$ cat config.mk
export PLATFORM = asap7
export DESIGN_NAME = mult_seq
export DESIGN_NICKNAME = d
export VERILOG_FILES = /design/src/rtl/mult_seq.sv
export SDC_FILE = /design/constraint.sdc
export NUM_CORES = 1
export LEC_CHECK = 0
export ABC_AREA = 0
export CAP_MARGIN = 25
export CORE_ASPECT_RATIO = 1.2
export CORE_UTILIZATION = 35
export CORNER = WC
export DETAILED_ROUTE_END_ITERATION = 7
export DONT_BUFFER_PORTS = 1
export GPL_ROUTABILITY_DRIVEN = 0
export SETUP_SLACK_MARGIN = 50.0
export SLEW_MARGIN = 40
export SYNTH_ARGS = -nofsm -noshare
export SYNTH_HDL_FRONTEND = slang
export SYNTH_SLANG_ARGS = --single-unit
export TNS_END_PERCENT = 30
$ cat constraint.sdc
# times in ps, capacitances in fF
create_clock -name Clk -period 1680 [get_ports Clk]
set_input_delay 168 -clock Clk [delete_from_list [all_inputs] [get_ports Clk]]
set_output_delay 168 -clock Clk [all_outputs]
set_load 0.5 [all_outputs]
$ cat src/rtl/mult_seq.sv
// Iterative shift-add multiplier with valid/ready on both sides.
// Retires BITS_PER_CYCLE multiplier bits per clock on operand magnitudes.
// The sign is applied once, when the result is written to Product.
module mult_seq #(
    parameter int A_WIDTH        = 12,
    parameter int B_WIDTH        = 12,
    parameter int BITS_PER_CYCLE = 1   // must divide B_WIDTH
) (
    input  logic                       Clk,
    input  logic                       Rst,
    input  logic                       In_Valid,
    output logic                       In_Ready,
    input  logic [A_WIDTH-1:0]         Din,
    input  logic [B_WIDTH-1:0]         Coeff,
    input  logic                       Signed_Mode,
    output logic                       Out_Valid,
    input  logic                       Out_Ready,
    output logic [A_WIDTH+B_WIDTH-1:0] Product
);

    localparam int P_WIDTH = A_WIDTH + B_WIDTH;
    localparam int ITER    = B_WIDTH / BITS_PER_CYCLE;
    localparam int CNT_W   = (ITER > 1) ? $clog2(ITER) : 1;
    localparam logic [CNT_W-1:0] LAST = CNT_W'(ITER - 1);

    typedef enum logic [1:0] {
        IDLE = 2'd0,
        CALC = 2'd1,
        DONE = 2'd2
    } state_t;

    state_t state;
    state_t state_nxt;

    // Captured operand magnitudes and the result sign
    logic [A_WIDTH-1:0]        mag_a_p0;
    logic [B_WIDTH-1:0]        mag_b_p0;
    logic                      sign_p0;

    // Iteration state and result register
    logic [P_WIDTH-1:0]        acc_p1;
    logic [CNT_W-1:0]          cnt_p1;
    logic [P_WIDTH-1:0]        product_p2;

    logic [31:0]               shamt;
    logic [BITS_PER_CYCLE-1:0] digit;
    logic [P_WIDTH-1:0]        partial;
    logic [P_WIDTH-1:0]        acc_sum;
    logic                      last_iter;

    // Magnitude of the multiplicand; the most-negative value maps to 2^(N-1),
    // which still fits in the N-bit unsigned result.
    function automatic logic [A_WIDTH-1:0] mag_of_a(input logic [A_WIDTH-1:0] v,
                                                    input logic             sgn);
        logic signed [A_WIDTH-1:0] sv;
        sv = signed'(v);
        return (sgn && v[A_WIDTH-1]) ? unsigned'(-sv) : v;
    endfunction

    // Magnitude of the multiplier, same treatment as the multiplicand.
    function automatic logic [B_WIDTH-1:0] mag_of_b(input logic [B_WIDTH-1:0] v,
                                                    input logic             sgn);
        logic signed [B_WIDTH-1:0] sv;
        sv = signed'(v);
        return (sgn && v[B_WIDTH-1]) ? unsigned'(-sv) : v;
    endfunction

    // Two's-complement negation of the unsigned magnitude product when needed.
    function automatic logic [P_WIDTH-1:0] apply_sign(input logic [P_WIDTH-1:0] m,
                                                      input logic             neg);
        return neg ? (~m + P_WIDTH'(1)) : m;
    endfunction

    assign last_iter = (cnt_p1 == LAST);

    // Partial product for the current multiplier digit, aligned to its weight
    always_comb begin
        shamt   = 32'(cnt_p1) * 32'(BITS_PER_CYCLE);
        digit   = BITS_PER_CYCLE'(mag_b_p0 >> shamt);
        partial = (P_WIDTH'(mag_a_p0) * P_WIDTH'(digit)) << shamt;
        acc_sum = acc_p1 + partial;
    end

    // State register
    always_ff @(posedge Clk) begin
        if (Rst) begin
            state <= IDLE;
        end else begin
            state <= state_nxt;
        end
    end

    // Next-state and handshake decode
    always_comb begin
        state_nxt = state;
        In_Ready  = 1'b0;
        Out_Valid = 1'b0;
        unique case (state)
            IDLE: begin
                In_Ready = 1'b1;
                if (In_Valid) state_nxt = CALC;
            end
            CALC: begin
                if (last_iter) state_nxt = DONE;
            end
            DONE: begin
                Out_Valid = 1'b1;
                if (Out_Ready) state_nxt = IDLE;
            end
            default: state_nxt = IDLE;
        endcase
    end

    // Operand capture, shift-add iteration and result load
    always_ff @(posedge Clk) begin
        if (Rst) begin
            acc_p1     <= '0;
            cnt_p1     <= '0;
            sign_p0    <= 1'b0;
            product_p2 <= '0;
        end else begin
            unique case (state)
                // stage 0: capture magnitudes and sign
                IDLE: begin
                    if (In_Valid) begin
                        mag_a_p0 <= mag_of_a(Din, Signed_Mode);
                        mag_b_p0 <= mag_of_b(Coeff, Signed_Mode);
                        sign_p0  <= Signed_Mode & (Din[A_WIDTH-1] ^ Coeff[B_WIDTH-1]);
                        acc_p1   <= '0;
                        cnt_p1   <= '0;
                    end
                end
                // stage 1: accumulate one digit per cycle; stage 2: signed result
                CALC: begin
                    acc_p1 <= acc_sum;
                    cnt_p1 <= cnt_p1 + CNT_W'(1);
                    if (last_iter) begin
                        product_p2 <= apply_sign(acc_sum, sign_p0);
                    end
                end
                default: ;
            endcase
        end
    end

    assign Product = product_p2;

endmodule

==> impl_metrics.csv, run 1 <==
group,metric,value,unit
outcome,status,"finished, final reports clean",
yosys,netlist_instances,924,
die,initial_core_util,35.6,%
yosys,seq_area_frac_synth,20.4,%
power_and_ir_drop,cellLeakagePower,1450,nW
global_route,grt_use_total,7.00,%
drt,drtIter0Drc,196,
clock_network,cts_buffers,9,
sta,maxSlewHeadroom,42.1,%
min_path,whs_endpoint,"state[1]",
die,core-area,317,µm²
yosys,ys_types,48,
clock_network,h-tree-depth,3,
final_layout,multiInputGateArea,80.5,µm²
worst_setup_path,start_kind,"flip-flop",
drt,routed_wl,2.37,mm
clock_network,clock-sinks,79,
sta,drv_slew,0,
sta,worst_pin_slew,185,ps
final_layout,insertedDiodeCount,0,
placed_design,port_buffers,0,
power_and_ir_drop,power_density,1330,nW/µm²
worst_setup_path,worstPathArrival,1388,ps
drt,route.detailed.drc,0,
drt,drt_pass1_iterations,4,
clock_network,cts_setup_buffers,0,
worst_setup_path,cp.required,1774,ps
placed_design,dp.cells,1008,
clock_network,insertion_delay,97,ps
worst_setup_path,rr_endpoint,"Product[22]",
final_layout,fillers,1567,
sta,period_share,77.0,%
worst_setup_path,rr_worst_depth,21,
yosys,synth.cell_area,113,µm²
drt,wl_m3,1.13,mm
global_route,grt_max_degree,49,
yosys,yosys_warnings,1,
yosys,synth_compound_area_share,30.7,%
yosys,synth_comb_area_leader,"compound AO/OA/AOI/OAI gates",
sta,grt_setup_unrepaired,"false",
worst_setup_path,worstPathMaxFanout,23,
die,ios,55,
clock_network,postCtsResizedCells,0,
power_and_ir_drop,irDropWorstVdd,0.000653,V
min_path,min_path_cells,1,
sta,setup_tns,0,ps
clock_network,root_buffer,"BUFx4",
min_path,hold_start,"Rst",
min_path,hold_class,"in -> reg",
global_route,grt_pass1_wl,3.67,mm
yosys,yosys.area.top_type,"DFFHQNx1",
drt,drtAntennaViolNets,0,
final_layout,area_growth_syn_to_layout,1.47,%
drt,wl_m2,1.04,mm
sta,min_period,1294,ps
yosys,syn_nets,954,
yosys,synthXorXnorAreaFrac,10.0,%
drt,wl_per_cell,2.30,µm
sta,timing.fmax,773,MHz
drt,num_vias,8057,
yosys,synth_seq_cells,79,
yosys,synth_area_leaders,"DFFHQNx1 20%, NAND2x1 6.4%, OA21x2 5.4%",
worst_setup_path,worst_setup_path_end_kind,"flip-flop",
drt,vias_per_cell,7.85,
worst_setup_path,r2r_slack,386,ps
global_route,grt-ovfl-total,0,
global_route,grt_pass1_vias,7267,
yosys,synth_fa_ha_area_share,1.46,%
die,die_area,398,µm²
drt,wl_m4,166,µm
yosys,synth_top_area_share,20.4,%
final_layout,regArea,23.1,µm²
clock_network,clk_pin_slew,45,ps
yosys,synth_simple_gate_area_share,29.3,%
final_layout,layout.nets,908,
sta,setup_viol,0,
sta,finClkSkew,7.70,ps
final_layout,drive_gt1_share,39.5,%
final_layout,stdcell_count,1027,
clock_network,clk_path_buf_depth,2,
die,rows,72,
clock_network,holdBufCountCts,0,
placed_design,place_hpwl,1.82,mm
yosys,syn_avg_cell_area,0.122,µm²
clock_network,cts_tree,"built",
run,cap_violations,0,
die,fp.dieW,18.4,µm
worst_setup_path,critPathKind,"reg -> reg",
worst_setup_path,timing.rr.start,"cnt_p1[1]",
sta,hold_violations,0,
die,die_y,21.7,µm
## through the flow
| step | total power, mW | area [µm²] | hold WS (ps) | setup slack, ps | utilization (%) |
|---|---|---|---|---|---|
| floorplan | 0.121 | 113 | 75.8 | 470 | - |
| global placement | 0.125 | 111 | 79.2 | 291 | 35.1 |
| detailed placement | 0.126 | 112 | 80.8 | 379 | 35.4 |
| CTS | 0.152 | 114 | 45.8 | 372 | 35.8 |
| global route | 0.157 | 114 | 40.5 | 347 | 36.1 |
| finish | 0.152 | 114 | 49.5 | 386 | 36.1 |
## placed cells by master, fill, tap and decap left out, types with 37 or more instances in the layout
master / synthesis / routed
AND2x2: 59 / 59
AND3x1: 41 / 41
AO21x1: 43 / 43
DFFHQNx1: 79 / 77
INVx1: 60 / 60
NAND2x1: 82 / 82
OA211x2: 50 / 50
OA21x2: 60 / 60
OR3x1: 56 / 56
XOR2x2: 37 / 37
## power breakdown
group	switching [mW]	internal, mW	leakage, nW	total [mW]
sequential	0.00440	0.0494	220	0.0540
clock	0.0173	0.00999	25.6	0.0273
combinational	0.0349	0.0343	1200	0.0705
total	0.0566	0.0937	1450	0.152
## cells by family (layout without fill, tap and decap cells)
family | after synthesis | count (layout)
XOR/XNOR | 70 | 70
AO/OA/AOI/OAI | 274 | 274
adder cells (fa/ha/maj) | 12 | 12
AND/OR/NAND/NOR | 352 | 352
buffers and inverters | 137 | 96
flip-flops | 79 | 79
## sequential cells by signal, summed over array words and instances (netlist names)
name and cells:
Product 24, acc_p1 24, mag_a_p0 12, mag_b_p0 12
cnt_p1 4, state 2, sign_p0 1
## critical path, stage by stage (launching register included)
cell	delay, ps
DFFHQNx3	161
BUFx12	73
AND2x2	38
AO211x2	44
AO211x2	38
OA31x2	65
OR3x1	61
FAx1	79
AND3x1	56
MAJx2	37
NAND2x1	13
AO21x1	41
OR4x1	59
OA211x2	59
AO21x2	51
OR3x1	49
AND5x2	51
AND5x2	47
AO21x1	62
OA211x2	102
AND2x2	44
AO221x2	52
## routing by layer
layer	vias to the layer above	track usage, %	part of all wire [%]
M1	3176	-	-
M2	4540	17.2	44
M3	323	13.8	48
M4	18	1.82	7.0
M5	0	1.07	0.93
M6	0	0	0
M7	-	0	0
## worst max path at each step
stage | endpoint | cells after the start | slack (ps) | startpoint
global placement | Product[22] | 20 | 291 | cnt_p1[1]
detailed placement | Product[20] | 20 | 379 | cnt_p1[1]
CTS | Product[20] | 20 | 372 | cnt_p1[1]
global route | Product[22] | 21 | 347 | cnt_p1[1]
finish | Product[22] | 21 | 386 | cnt_p1[1]
floorplan | Product[20] | 27 | 470 | cnt_p1[1]
## Yosys cell counts, drive strengths merged
cell,count
AND2,60
AND3,44
AND4,15
AND5,2
AO21,45
AO211,8
AO22,1
AO221,6
AO31,12
AO32,2
AOI21,29
AOI211,7
AOI22,1
BUF,75
DFFHQN,79
FA,1
INV,62
MAJ,11
NAND2,83
NAND3,4
NOR2,25
NOR3,7
OA21,60
OA211,50
OA22,3
OA31,10
OAI21,17
OAI22,23
OR2,21
OR3,58
OR4,25
OR5,8
XNOR2,31
XOR2,39
## area by class of cell
class                           count  area share (%)
Timing Repair Buffer               18            1.99
Sequential cell                    79            20.2
Inverter                           62            2.40
Multi-Input combinational cell    708            70.4
Clock inverter                      6           0.472
Clock buffer                       10           0.905
Tap cell                          144            3.67
Power figures use the tool's default switching activity.
==> run 2, diff against run 1 <==
==> constraint.sdc (replaced) <==
# times in ps, capacitances in fF
create_clock -name Clk -period 1265 [get_ports Clk]
set_input_delay 126.5 -clock Clk [delete_from_list [all_inputs] [get_ports Clk]]
set_output_delay 126.5 -clock Clk [all_outputs]
set_load 0.5 [all_outputs]
==> run 2 against run 1 <==
Die area did not move. Clock-buffer cell count rose by 4. Utilization rose by 0.16 points. Critical path depth fell by 1. Routed wire length barely moved. Power rose by 38%. Setup slack got worse by 290 ps. Cell count rose by 0.49%. Global-route usage barely moved. Via count fell by 1.2%.
==> impl_metrics.csv, run 2 (synthesis results as in run 1) <==
group,metric,value,unit
run,cap_violations,0,
worst_setup_path,worstPathArrival,1269,ps
power_and_ir_drop,intPower,134,µW
final_layout,fillers,1554,
clock_network,clk_path_buf_depth,2,
global_route,grt_pass1_vias,7110,
worst_setup_path,critPathKind,"reg -> reg",
power_and_ir_drop,switchingPower,74.0,µW
drt,num_vias,7958,
sta,setup_viol,0,
worst_setup_path,worstPathMaxFanout,9,
final_layout,area_growth_syn_to_layout,1.91,%
power_and_ir_drop,clkPwrFrac,21.8,%
sta,grt_setup_unrepaired,"false",
sta,worst_pin_slew,171,ps
outcome,status,"finished, final reports clean",
power_and_ir_drop,p_seq_share,34.1,%
power_and_ir_drop,power_density,1820,nW/µm²
drt,routed_wl,2.37,mm
clock_network,holdBufCountCts,0,
sta,setup_tns,0,ps
clock_network,root_buffer,"BUFx4",
worst_setup_path,start_kind,"flip-flop",
min_path,hold_class,"in -> reg",
global_route,grt_pass1_wl,3.68,mm
drt,drt_pass1_iterations,4,
drt,route.detailed.drc,0,
clock_network,clock-sinks,79,
die,die_area,398,µm²
die,core-area,317,µm²
sta,drv_slew,0,
sta,hold_violations,0,
global_route,grt-ovfl-total,0,
final_layout,drive_gt1_share,39.9,%
drt,wl_m3,1.13,mm
power_and_ir_drop,p_total,209,µW
power_and_ir_drop,irDropWorstVdd,0.000884,V
final_layout,layout_commonest_cell,"NAND2x1",
die,rows,72,
drt,drtAntennaViolNets,0,
worst_setup_path,r2r_slack,92,ps
clock_network,insertion_delay,98,ps
global_route,grt_use_total,7.02,%
die,initial_core_util,35.6,%
power_and_ir_drop,switching_share,35.4,%
sta,timing.fmax,853,MHz
sta,timing.hold.ws,11.0,ps
drt,wl_m2,1.03,mm
sta,period_share,92.7,%
sta,finClkSkew,8.55,ps
power_and_ir_drop,cellLeakagePower,1450,nW
drt,wl_m4,190,µm
power_and_ir_drop,power_frac_comb,44.0,%
drt,vias_per_cell,7.71,
sta,min_period,1173,ps
die,die_y,21.7,µm
placed_design,port_buffers,0,
clock_network,cts_buffers,9,
worst_setup_path,cp.required,1361,ps
global_route,grt_max_degree,44,
final_layout,layout.nets,913,
worst_setup_path,worst_setup_path_end_kind,"flip-flop",
final_layout,final_cell_mix,"82 x NAND2x1, 78 x DFFHQNx1, 60 x OA21x2",
clock_network,h-tree-depth,3,
drt,wl_per_cell,2.29,µm
drt,drtIter0Drc,171,
clock_network,clk_pin_slew,43,ps
sta,maxSlewHeadroom,46.4,%
die,ios,55,
die,fp.dieW,18.4,µm
placed_design,place_hpwl,1.84,mm
placed_design,placed_area,112,µm²
final_layout,insertedDiodeCount,0,
clock_network,cts_tree,"built",
final_layout,stdcell_area,115,µm²
[run 2: final timing paths]
path         cells after the start      endpoint          from
max reg2reg                     20   Product[20]     cnt_p1[0]
min reg2reg                      1  mag_b_p0[11]  mag_b_p0[11]
max                             20   Product[20]     cnt_p1[0]
min                              1      state[1]           Rst
[run 2: stage by stage]
stage / cells / setup slack [ps] / util (%)
finish: 1032 / 92.1 / 36.2
global route: 1032 / 61.8 / 36.2
CTS: 1030 / 68.6 / 36.2
detailed placement: 1014 / 73.7 / 35.4
global placement: 1009 / 87.0 / 35.2
floorplan: 924 / 54.5 / -
[run 2: power groups by stage]
stage	logic (mW)	clock network [mW]	registers (mW)
after detailed placement	0.0919	0	0.0740
after global placement	0.0914	0	0.0741
after CTS	0.0920	0.0464	0.0716
final	0.0921	0.0457	0.0715
after floorplan	0.0869	0	0.0727
after global routing	0.0964	0.0480	0.0719
[run 2: critical path, stage by stage (launching register included)]
cell	delay [ps]
DFFHQNx1	120
INVx2	52
AO211x2	55
AO211x2	38
OA31x2	43
OR3x1	54
FAx1	81
AND3x1	57
MAJx2	37
NAND2x1	13
AO21x1	40
OR4x1	59
OA211x2	58
AO21x2	52
OR3x1	50
AND5x2	51
AND5x2	47
AO21x1	62
OA211x2	101
AND2x2	44
AO221x2	52
[run 2: repair_timing]
action / in CTS / in global routing
setup endpoints to repair: 0 / 4
gates resized for setup: 0 / 1
setup buffers: 0 / 2
[run 2: layout make-up]
| cell class | instances | area (µm²) | share of cell area [%] |
|---|---|---|---|
| sequential | 79 | 23.1 | 20.1 |
| clock buffer | 14 | 1.91 | 1.66 |
| clock inverter | 2 | 0.394 | 0.343 |
| multi-input combinational | 708 | 80.5 | 70.1 |
| timing repair buffer | 23 | 2.06 | 1.79 |
| tap | 144 | 4.20 | 3.65 |
| inverter | 62 | 2.76 | 2.40 |
[run 2: layer usage]
| layer | vias up | part of all wire [%] | global-route usage, % |
|---|---|---|---|
| M7 | - | 0 | 0 |
| M6 | 0 | 0 | 0 |
| M5 | 0 | 0.89 | 1.15 |
| M4 | 16 | 8.0 | 2.17 |
| M3 | 344 | 48 | 13.7 |
| M2 | 4412 | 43 | 17.1 |
| M1 | 3186 | - | - |
